`src/rtl/dma_priority_arbiter.sv`:
```
// Bus-request arbiter for the 8237A DMA channels: runs the HRQ/HLDA handshake with the CPU and
// holds one channel's Dack, chosen by fixed or rotating priority, until service completes.
module dma_priority_arbiter #(
  parameter int unsigned NumCh = 4,
  parameter int unsigned ChW   = $clog2(NumCh)
) (
  input  logic             clk_i,
  input  logic             rst_i,
  input  logic [NumCh-1:0] dreq_i,
  input  logic             dreq_low_i,
  input  logic             dack_high_i,
  input  logic             rotate_pri_i,
  input  logic [NumCh-1:0] mask_i,
  input  logic             hlda_i,
  input  logic             xfer_done_i,
  output logic             hrq_o,
  output logic [NumCh-1:0] dack_o,
  output logic [ChW-1:0]   grant_o,
  output logic             grant_valid_o
);

  typedef enum logic [1:0] {StIdle, StReq, StGrant, StRelease} state_e;

  state_e             state_q, state_d;
  logic [NumCh-1:0]   req_q, req_d;
  logic [NumCh-1:0]   onehot_q, onehot_d;
  logic [ChW-1:0]     grant_q, grant_d;
  logic [ChW-1:0]     ptr_q, ptr_d;
  logic               hrq_q, hrq_d;
  logic               gv_q, gv_d;

  logic               win_found;
  logic [ChW-1:0]     win_idx;
  logic [ChW-1:0]     base;
  logic [ChW-1:0]     cand;
  logic [NumCh-1:0]   win_oh;

  assign req_d = (dreq_low_i ? ~dreq_i : dreq_i) & ~mask_i;

  // Search wraps naturally in ChW bits because NumCh is a power of two.
  always_comb begin
    win_found = 1'b0;
    win_idx   = '0;
    cand      = '0;
    base      = rotate_pri_i ? ptr_q : '0;
    for (int unsigned i = 0; i < NumCh; i++) begin
      cand = base + ChW'(i);
      if (!win_found && req_q[cand]) begin
        win_found = 1'b1;
        win_idx   = cand;
      end
    end
  end

  assign win_oh = {{(NumCh-1){1'b0}}, 1'b1} << win_idx;

  always_comb begin
    state_d  = state_q;
    hrq_d    = hrq_q;
    onehot_d = onehot_q;
    grant_d  = grant_q;
    gv_d     = gv_q;
    ptr_d    = ptr_q;
    unique case (state_q)
      StIdle: begin
        if (|req_q) begin
          state_d = StReq;
          hrq_d   = 1'b1;
        end
      end
      StReq: begin
        if (hlda_i) begin
          if (win_found) begin
            state_d  = StGrant;
            onehot_d = win_oh;
            grant_d  = win_idx;
            gv_d     = 1'b1;
          end else begin
            state_d = StRelease;
            hrq_d   = 1'b0;
          end
        end
      end
      StGrant: begin
        // Completion wins over a simultaneous Hlda drop.
        if (xfer_done_i) begin
          state_d  = StRelease;
          hrq_d    = 1'b0;
          onehot_d = '0;
          gv_d     = 1'b0;
          if (rotate_pri_i) begin
            ptr_d = grant_q + ChW'(1);
          end
        end else if (!hlda_i) begin
          state_d  = StIdle;
          hrq_d    = 1'b0;
          onehot_d = '0;
          gv_d     = 1'b0;
        end
      end
      StRelease: begin
        hrq_d = 1'b0;
        if (!hlda_i) begin
          state_d = StIdle;
        end
      end
      default: begin
        state_d  = StIdle;
        hrq_d    = 1'b0;
        onehot_d = '0;
        gv_d     = 1'b0;
      end
    endcase
  end

  always_ff @(posedge clk_i) begin
    if (rst_i) begin
      state_q  <= StIdle;
      req_q    <= '0;
      hrq_q    <= 1'b0;
      onehot_q <= '0;
      grant_q  <= '0;
      gv_q     <= 1'b0;
      ptr_q    <= '0;
    end else begin
      state_q  <= state_d;
      req_q    <= req_d;
      hrq_q    <= hrq_d;
      onehot_q <= onehot_d;
      grant_q  <= grant_d;
      gv_q     <= gv_d;
      ptr_q    <= ptr_d;
    end
  end

  assign hrq_o         = hrq_q;
  assign dack_o        = dack_high_i ? onehot_q : ~onehot_q;
  assign grant_o       = grant_q;
  assign grant_valid_o = gv_q;

`ifndef SYNTHESIS
  a_onehot_dack: assert property (@(posedge clk_i) disable iff (rst_i) $onehot0(onehot_q));
  a_gv_matches:  assert property (@(posedge clk_i) disable iff (rst_i) gv_q == (|onehot_q));
`endif

endmodule

```
`config.mk`:
```
export PLATFORM = ihp-sg13g2
export DESIGN_NAME = dma_priority_arbiter
export DESIGN_NICKNAME = d
export VERILOG_FILES = /design/src/rtl/dma_priority_arbiter.sv
export SDC_FILE = /design/constraint.sdc
export NUM_CORES = 1
export LEC_CHECK = 0
export BUFFER_PORTS_ARGS = -buffer_cell sg13g2_buf_2
export CORE_ASPECT_RATIO = 0.9
export CORE_MARGIN = 20
export CORE_UTILIZATION = 30
export CTS_BUF_LIST = sg13g2_buf_8
export DETAILED_ROUTE_END_ITERATION = 10
export PLACE_DENSITY = 0.55
export SLEW_MARGIN = 30
export SYNTH_ARGS = -nofsm -noshare
export SYNTH_HDL_FRONTEND = slang
export SYNTH_SLANG_ARGS = --single-unit
```
`constraint.sdc`:
```
create_clock -name clk_i -period 1.6 [get_ports clk_i]
set_input_delay 0.32 -clock clk_i [delete_from_list [all_inputs] [get_ports clk_i]]
set_output_delay 0.32 -clock clk_i [all_outputs]
set_load 0.01 [all_outputs]
```
==> results.sh, run 1 <==
export IMPL_drv_cap=0
export IMPL_power_density_nw_per_um2=460
export IMPL_clkSinkCount=16
export IMPL_clock_fmax_mhz=759
export IMPL_grt_usage_pct=3.66
export IMPL_place_ws_ns=0.200
export IMPL_drive_gt1_share_pct=17.2
export IMPL_antenna_cells=0
export IMPL_initial_utilization_pct=31.5
export IMPL_ys_top_cells_by_area="dfrbpq_1 42%, xnor2_1 7.0%, a21oi_1 6.8%, o21ai_1 6.8%, nor2b_1 3.9%"
export IMPL_drc_errors=0
export IMPL_cts_tree="built"
export IMPL_postCtsSetupRepairBufs=0
export IMPL_tap_cells=0
export IMPL_ir_worst_vdd_mv=4.36
export IMPL_die_h_um=115
export IMPL_gr_total_overflow=0
export IMPL_crit_arrival_ns=1.33
export IMPL_insertion_delay_ns=0.14
export IMPL_htree_levels=2
export IMPL_hp_class="reg -> reg"
export IMPL_area_growth_pct=21.9
export IMPL_dp_cells=164
export IMPL_power_mw=1.05
export IMPL_cts_resized_gates=0
export IMPL_nNetsFinal=186
export IMPL_ys_seq_elements=16
export IMPL_skew_ns=0.00158
export IMPL_startpoint_type="flop"
export IMPL_worst_slew_pin_slew_ns=0.304
export IMPL_placed_cell_area_um2=2160
export IMPL_synth_most_common_cell="dfrbpq_1"
export IMPL_worst_slack_ns=0.283
export IMPL_clockBufferDepth=2
export IMPL_cp_common_cell="mux2_1"
export IMPL_grt_start_max_net_pins=9
export IMPL_p_leak_nw=236
export IMPL_numPortBuffers=22
export IMPL_drt_initial_drc_count=41
export IMPL_antenna_found_initial=0
export IMPL_final_max_slew_viol_count=0
export IMPL_whs_ns=0.292
export IMPL_hold_violations=0
export IMPL_synth_largest_area_cell="dfrbpq_1"
export IMPL_path_buf_inv=1
export IMPL_syn_area_per_cell_um2=14.7
export IMPL_route_layer_metal2_wl_um=1920
export IMPL_core_um2=5930
export IMPL_cp_data_required_time_ns=1.61
export IMPL_cts_root_buf="buf_8"
export IMPL_status="finished, final reports clean"
export IMPL_setup_violations=0
export IMPL_synth_commonest_cells="16 x dfrbpq_1, 14 x a21oi_1, 14 x o21ai_1"
export IMPL_syn_area_um2=1870
export IMPL_cts_hold_buf=0
export IMPL_std_cell_rows=19
export IMPL_die_area_um2=14100
export IMPL_path_delay_family="compound AO/OA/AOI/OAI gates"
export IMPL_syn_inst=127
export IMPL_dp_hpwl_um=2850
export IMPL_dr_wl_metal3_um=1500
export IMPL_slew_headroom_pct=87.9
export IMPL_drtAntennaViolNets=0
export IMPL_gp_congestion=0.535
export IMPL_drv_fanout=0
export IMPL_synth_seq_area_share_pct=42.0
export IMPL_drt_first_pass_iters=4
export IMPL_path_class="reg -> reg"
export IMPL_final_util_pct=38.4
export IMPL_cts_buffers=5
export IMPL_dr_total_vias=952
export IMPL_wl_um=3470
export IMPL_synth_main_ff_cell="dfrbpq_1"
export IMPL_cts_clk_slew_worst_paths_ns=0.02
export IMPL_yosys_cell_types_count=23
export IMPL_io_pins=23
export IMPL_grt_pass1_vias=996
export IMPL_slowest_stage="dfrbpq_1"
export IMPL_setup_tns_final_ns=0
export IMPL_worstSetupEndpointType="flop"
export IMPL_final_cells=169
export IMPL_grt_pass1_wl_um=5670
export IMPL_cp_max_fo=7
export IMPL_max_stage_delay_ns=0.21
export IMPL_vias_per_cell=5.63
export IMPL_synth_top_area_share_pct=42.0
export IMPL_cp_cell_sequence="buf_1 > and2_1 > mux2_1 > a21o_1 > mux2_1 > a21oi_1 > o21ai_1"
export IMPL_die_w_um=123
export IMPL_wl_per_cell_um=20.5
export IMPL_period_needed_ns=1.32
export IMPL_postLayoutCellArea_um2=2280
export IMPL_wl_metal4_um=42
export IMPL_rsz0062_at_grt="no"
export IMPL_ys_warn_count=1
export IMPL_period_share_pct=82.3
sequential cells by signal (all words and copies together) (netlist names):
register       count
req_q              4
hrq_o              1
grant_o            2
state_q            2
ptr_q              2
onehot_q           4
grant_valid_o      1
cell type report:
type / count / area, um2
fillers: 389 / 3650
multi-input cells: 98 / 987
flip-flops and latches: 16 / 784
repair buffers: 25 / 221
clock buffers: 5 / 118
tie cells: 16 / 116
inverters: 9 / 49.0
tightest hold or removal path, cell delays in order (launching register included):
cell      delay [ns]
dfrbpq_1        0.18
nand2_1         0.04
o21ai_1         0.04
report_power, final:
group,total (mW),internal [mW],switching (mW)
Sequential,0.592,0.572,0.0200
Combinational,0.116,0.0533,0.0629
Clock,0.339,0.229,0.110
Total,1.05,0.855,0.192
logic make-up (layout without fill, tap and decap cells):
| group | after synthesis | count (layout) | synth area share (%) |
|---|---|---|---|
| AOI/OAI and AO/OA | 35 | 35 | 18.8 |
| xor gates and xnor gates | 9 | 9 | 7.00 |
| buffers and inverters | 12 | 39 | 4.76 |
| DFF | 16 | 16 | 42.0 |
| muxes | 2 | 2 | 1.94 |
| other | 1 | 16 | 0.389 |
| and+or+nand+nor | 52 | 52 | 25.2 |
metal layers:
| metal | track usage [%] | share of wire [%] | vias up |
|---|---|---|---|
| Metal4 | 0 | 1.2 | 0 |
| Metal5 | 0 | 0 | - |
| Metal1 | - | - | 519 |
| Metal3 | 5.53 | 43 | 14 |
| Metal2 | 9.80 | 55 | 419 |
placed cells by master (no fill, tap or decap):
| cell type | count |
|---|---|
| dfrbpq_1 | 16 |
| mux2_1 | 2 |
| nor2b_1 | 8 |
| and2_1 | 3 |
| nand3b_1 | 3 |
| buf_8 | 5 |
| nor3_2 | 2 |
| buf_1 | 3 |
| nand2_1 | 8 |
| inv_1 | 9 |
| tiehi | 16 |
| nand2b_1 | 2 |
| or3_1 | 1 |
| o21ai_1 | 14 |
| a21o_1 | 3 |
| nand3_1 | 6 |
| nor3_1 | 7 |
| buf_2 | 22 |
| or2_1 | 3 |
| nor2_1 | 9 |
| xnor2_1 | 9 |
| a221oi_1 | 4 |
| a21oi_1 | 14 |
worst paths after layout:
path	start	end	slack, ns	cells past startpoint
worst max-delay path	ptr_q[1]$_SDFFE_PP0P_	onehot_q[1]$_SDFFE_PP0P_	0.28	7
worst min-delay path	onehot_q[3]$_SDFFE_PP0P_	onehot_q[3]$_SDFFE_PP0P_	0.29	2
worst max register to register	ptr_q[1]$_SDFFE_PP0P_	onehot_q[1]$_SDFFE_PP0P_	0.28	7
worst min register to register	onehot_q[3]$_SDFFE_PP0P_	onehot_q[3]$_SDFFE_PP0P_	0.29	2
No activity file was read; power rests on OpenSTA's default activity.
==> inputs of run 2 (changes only) <==
PLACE_DENSITY = 0.57   (was 0.55)
clock period = 1.1 ns   (was 1.6 ns; I/O delays follow)
==> run 2 against run 1 <==
Net effect:
- the flow now finishes with violations (negative setup slack)
- sequential share of layout area is 3.9 points lower
- sequential power increased by 45%
- global-route usage up 0.62 points
- maximum frequency is 13% higher
- non-clock buffer count up 34
- critical path type unchanged
- setup slack got worse by 0.35 ns
- die area unchanged
- count of clock-buffer cells in the layout did not move
- critical path depth fell by 1
- final cell count increased by 20%
==> results.sh, run 2 (synthesis results as in run 1) <==
export IMPL_internal_power_mw=1.27
export IMPL_setup_tns_final_ns=-0.236
export IMPL_path_buf_inv=0
export IMPL_drtAntennaViolNets=0
export IMPL_cts_hold_buf=0
export IMPL_power_mw=1.57
export IMPL_io_pins=23
export IMPL_path_delay_family="compound AO/OA/AOI/OAI gates"
export IMPL_final_cells=203
export IMPL_clkSinkCount=16
export IMPL_p_switching_mw=0.299
export IMPL_numPortBuffers=22
export IMPL_hp_class="in -> reg"
export IMPL_whs_ns=0.199
export IMPL_drt_initial_drc_count=91
export IMPL_final_max_slew_viol_count=0
export IMPL_cts_clk_slew_worst_paths_ns=0.02
export IMPL_placed_cell_area_um2=2360
export IMPL_die_w_um=123
export IMPL_cp_max_fo=6
export IMPL_cts_tree="built"
export IMPL_period_share_pct=106
export IMPL_worst_slew_pin_slew_ns=0.195
export IMPL_nNetsFinal=220
export IMPL_drt_first_pass_iters=4
export IMPL_final_common_cell="buf_1"
export IMPL_wl_um=4210
export IMPL_clock_fmax_mhz=858
export IMPL_area_growth_pct=38.9
export IMPL_top_regs="onehot_q (4), req_q (4)"
export IMPL_vias_per_cell=5.67
export IMPL_final_util_pct=43.7
export IMPL_power_density_nw_per_um2=605
export IMPL_slowest_stage="dfrbpq_2"
export IMPL_grt_pass1_wl_um=6640
export IMPL_cp_cell_sequence="nor2b_2 > a221oi_1 > a221oi_1 > or3_1 > nand3b_1 > o21ai_1"
export IMPL_dp_cells=191
export IMPL_grt_usage_pct=4.28
export IMPL_antenna_cells=0
export IMPL_gr_total_overflow=0
export IMPL_drv_cap=0
export IMPL_path_class="reg -> reg"
export IMPL_initial_utilization_pct=31.5
export IMPL_clockBufferDepth=2
export IMPL_worst_slack_ns=-0.0661
export IMPL_htree_levels=2
export IMPL_cp_common_cell="a221oi_1"
export IMPL_dr_total_vias=1150
export IMPL_seq_power_share_pct=54.7
export IMPL_switching_share_pct=19.1
export IMPL_grt_start_max_net_pins=9
export IMPL_core_um2=5930
export IMPL_cts_buffers=5
export IMPL_setup_violations=5
export IMPL_die_area_um2=14100
export IMPL_insertion_delay_ns=0.14
export IMPL_startpoint_type="flop"
export IMPL_period_needed_ns=1.17
export IMPL_skew_ns=0.00103
export IMPL_p_leak_nw=219
export IMPL_tap_cells=0
export IMPL_grt_pass1_vias=1150
export IMPL_final_cell_mix="31 x buf_1, 26 x buf_2, 16 x tiehi"
export IMPL_antenna_found_initial=0
export IMPL_crit_arrival_ns=1.17
export IMPL_drc_errors=0
export IMPL_max_stage_delay_ns=0.20
export IMPL_cp_data_required_time_ns=1.11
export IMPL_die_h_um=115
export IMPL_worstSetupEndpointType="flop"
export IMPL_place_ws_ns=-0.156
export IMPL_std_cell_rows=19
export IMPL_postLayoutCellArea_um2=2590
export IMPL_gp_congestion=0.486
export IMPL_clockPowerShare_pct=31.4
export IMPL_status="finished, violations left"
export IMPL_drv_fanout=0
export IMPL_ir_worst_vdd_mv=5.44
export IMPL_comb_power_share_pct=13.9
export IMPL_dp_hpwl_um=3260
export IMPL_violations="negative setup slack"
export IMPL_nFillCells=383
export IMPL_cts_root_buf="buf_8"
export IMPL_rsz0062_at_grt="yes"
export IMPL_slew_headroom_pct=92.2
export IMPL_wl_per_cell_um=20.7
export IMPL_hold_violations=0
export IMPL_drive_gt1_share_pct=23.2
-- run 2: changes by cell type in the layout (fill, tap and decap cells not counted), sizes merged --
cell and change:
buf +34
-- run 2: repair_timing --
item	CTS	global route
pin swaps	4	10
setup endpoints to repair	6	8
setup buffers	4	3
gates resized for setup	8	8
-- run 2: layer usage --
metal / up-vias / track usage, % / routed length [um]
Metal1: 588 / - / -
Metal2: 513 / 12.8 / 2560
Metal3: 49 / 5.33 / 1460
Metal4: 0 / 0.248 / 189
Metal5: - / 0 / 0
-- run 2: power by group through the flow --
stage          registers (mW)  clock network (mW)  logic (mW)
6_report                0.858               0.492       0.219
3_5_place_dp            0.862                   0       0.197
3_3_place_gp            0.861                   0       0.190
2_1_floorplan           0.861                   0       0.109
5_1_grt                 0.862               0.532       0.241
4_1_cts                 0.857               0.504       0.205
-- run 2: area by class of cell --
| type | instances | area [um2] | area share, % |
|---|---|---|---|
| clock buffer | 5 | 118 | 4.55 |
| inverter | 9 | 49.0 | 1.89 |
| multi-input combinational | 98 | 1020 | 39.3 |
| sequential | 16 | 793 | 30.6 |
| tie | 16 | 116 | 4.48 |
| timing repair buffer | 59 | 499 | 19.2 |
-- run 2: path summary, 6_finish.rpt --
path	from	to	slack (ns)	cells after the start
worst min-delay path	mask_i[3]	req_q[3]$_SDFF_PP0_	0.20	2
worst min register to register	onehot_q[0]$_SDFFE_PP0P_	onehot_q[0]$_SDFFE_PP0P_	0.30	2
worst max-delay path	ptr_q[1]$_SDFFE_PP0P_	onehot_q[1]$_SDFFE_PP0P_	-0.07	6
worst max register to register	ptr_q[1]$_SDFFE_PP0P_	onehot_q[1]$_SDFFE_PP0P_	-0.07	6
==> inputs of run 3 (changes only) <==
ABC_AREA = 1   (was not set)
==> run 3 against run 2 <==
Net effect:
- the flow still finishes with violations (negative setup slack)
- clock power is essentially flat
- first-iteration DRC count down 56%
- total power rose by 11%
- global-route usage shrank 0.27 points
- critical path depth up 6
- utilization is 2.1 points higher
- routed wire length decreased by 4.8%
- critical path type unchanged
- critical endpoint is now onehot_q[2]$_SDFFE_PP0P_
==> results.sh, run 3 <==
export IMPL_synth_top_area_share_pct=38.4
export IMPL_final_common_cell="buf_1"
export IMPL_grt_pass1_wl_um=6760
export IMPL_syn_inst=158
export IMPL_synth_commonest_cells="38 x nand2_1, 19 x nor2_1, 16 x dfrbpq_1"
export IMPL_nNetsFinal=248
export IMPL_syn_area_um2=2040
export IMPL_drt_initial_drc_count=40
export IMPL_final_max_slew_viol_count=0
export IMPL_ys_top_cells_by_area="dfrbpq_1 38%, nand2_1 14%, nor2_1 6.8%, xnor2_1 5.7%, nand3_1 5.3%"
export IMPL_insertion_delay_ns=0.14
export IMPL_core_um2=6210
export IMPL_antenna_cells=0
export IMPL_drive_gt1_share_pct=37.7
export IMPL_initial_utilization_pct=32.9
export IMPL_cts_tree="built"
export IMPL_hp_class="in -> reg"
export IMPL_drt_first_pass_iters=4
export IMPL_syn_area_per_cell_um2=12.9
export IMPL_die_w_um=127
export IMPL_crit_arrival_ns=1.23
export IMPL_cts_buffers=5
export IMPL_vias_per_cell=5.03
export IMPL_gp_congestion=0.489
export IMPL_yosys_cell_types_count=21
export IMPL_drv_fanout=0
export IMPL_grt_usage_pct=4.01
export IMPL_setup_violations=6
export IMPL_cts_clk_slew_worst_paths_ns=0.02
export IMPL_ys_warn_count=1
export IMPL_die_h_um=118
export IMPL_cp_max_fo=7
export IMPL_ir_worst_vdd_mv=8.06
export IMPL_worstSetupEndpointType="flop"
export IMPL_dp_cells=224
export IMPL_slew_headroom_pct=93.6
export IMPL_synth_most_common_cell="nand2_1"
export IMPL_clkSinkCount=16
export IMPL_final_util_pct=45.8
export IMPL_drtAntennaViolNets=0
export IMPL_dr_total_vias=1162
export IMPL_place_ws_ns=-0.205
export IMPL_synth_main_ff_cell="dfrbpq_1"
export IMPL_seq_power_share_pct=51.0
export IMPL_wl_per_cell_um=17.3
export IMPL_period_needed_ns=1.21
export IMPL_std_cell_rows=19
export IMPL_violations="negative setup slack"
export IMPL_antenna_found_initial=0
export IMPL_tap_cells=0
export IMPL_htree_levels=2
export IMPL_nFillCells=407
export IMPL_period_share_pct=110
export IMPL_internal_power_mw=1.36
export IMPL_comb_power_share_pct=20.6
export IMPL_final_cells=231
export IMPL_gr_total_overflow=0
export IMPL_synth_seq_area_share_pct=38.4
export IMPL_setup_tns_final_ns=-0.384
export IMPL_clock_fmax_mhz=826
export IMPL_clockBufferDepth=2
export IMPL_rsz0062_at_grt="yes"
export IMPL_numPortBuffers=22
export IMPL_drc_errors=0
export IMPL_die_area_um2=15000
export IMPL_drv_cap=0
export IMPL_cts_root_buf="buf_8"
export IMPL_p_leak_nw=221
export IMPL_grt_pass1_vias=1223
export IMPL_startpoint_type="flop"
export IMPL_path_class="reg -> reg"
export IMPL_status="finished, violations left"
export IMPL_power_density_nw_per_um2=614
export IMPL_worst_slack_ns=-0.110
export IMPL_cp_data_required_time_ns=1.12
export IMPL_p_switching_mw=0.387
export IMPL_hold_violations=0
export IMPL_skew_ns=0.00126
export IMPL_area_growth_pct=39.3
export IMPL_synth_largest_area_cell="dfrbpq_1"
export IMPL_final_cell_mix="27 x buf_1, 26 x buf_2, 24 x nand2_1"
export IMPL_worst_slew_pin_slew_ns=0.161
export IMPL_switching_share_pct=22.2
export IMPL_ys_seq_elements=16
export IMPL_io_pins=23
export IMPL_dp_hpwl_um=3160
export IMPL_grt_start_max_net_pins=9
export IMPL_clockPowerShare_pct=28.4
export IMPL_top_regs="onehot_q (4), req_q (4)"
export IMPL_wl_um=4010
==> run 3: metrics by stage <==
| stage | hold slack (ns) | total power [mW] | area (um2) |
|---|---|---|---|
| 3_5_place_dp | 0.306 | 1.20 | 2550 |
| 5_1_grt | 0.190 | 1.83 | 2840 |
| 4_1_cts | 0.193 | 1.73 | 2770 |
| 6_report | 0.197 | 1.74 | 2840 |
| 3_3_place_gp | 0.301 | 1.20 | 2550 |
| 2_1_floorplan | 0.278 | 1.07 | 2150 |
==> run 3: worst max-delay path: stages, from the launching register on <==
cell	delay, ns
dfrbpq_2	0.20
nand2_2	0.10
buf_2	0.10
nand2_2	0.03
nand2_2	0.05
buf_1	0.08
nor2_2	0.05
nor2_2	0.04
nand2_1	0.04
nand3_1	0.13
a21oi_2	0.13
nand2_2	0.08
a21oi_2	0.06
==> run 3: repair_timing <==
item,4_1_cts,5_1_grt
setup endpoints to repair,6,8
gates resized for setup,20,21
setup buffers,1,1
pin swaps,9,13
hold buffers,0,0
==> run 3: routing by layer <==
layer / vias to the layer above / track usage [%] / routed length [um]
Metal1: 652 / - / -
Metal2: 490 / 10.5 / 2240
Metal3: 20 / 6.06 / 1660
Metal4: 0 / 0 / 108
Metal5: - / 0 / 0
==> run 3: cell families after synthesis <==
| logic type | after synthesis | synth area share, % |
|---|---|---|
| other | 1 | 0.356 |
| buffers and inverters | 20 | 8.19 |
| flip-flops | 16 | 38.4 |
| AO/OA/AOI/OAI | 20 | 9.43 |
| AND/OR/NAND/NOR | 92 | 37.2 |
| XOR/XNOR | 9 | 6.41 |
==> run 3: path summary, 6_finish.rpt <==
check	depth (start not counted)	slack [ns]	startpoint	endpoint
worst max-delay path	12	-0.11	ptr_q[0]$_SDFFE_PP0P_	onehot_q[2]$_SDFFE_PP0P_
worst max register to register	12	-0.11	ptr_q[0]$_SDFFE_PP0P_	onehot_q[2]$_SDFFE_PP0P_
worst min-delay path	2	0.20	mask_i[0]	req_q[0]$_SDFF_PP0_
worst min register to register	2	0.31	onehot_q[3]$_SDFFE_PP0P_	onehot_q[3]$_SDFFE_PP0P_
==> run 3: layout make-up <==
class	count	area, um2	share of cell area [%]
flip-flops and latches	16	793	27.9
repair buffers	56	494	17.4
tie cells	16	116	4.09
multi-input cells	121	1210	42.5
clock buffers	5	118	4.15
inverters	17	112	3.96
==> run 3: power groups by stage <==
| stage | Clock [mW] | Combinational (mW) | Sequential, mW |
|---|---|---|---|
| after floorplan | 0 | 0.183 | 0.890 |
| after global placement | 0 | 0.314 | 0.890 |
| after detailed placement | 0 | 0.315 | 0.890 |
| after CTS | 0.504 | 0.338 | 0.885 |
| after global routing | 0.536 | 0.400 | 0.895 |
| final | 0.494 | 0.360 | 0.890 |
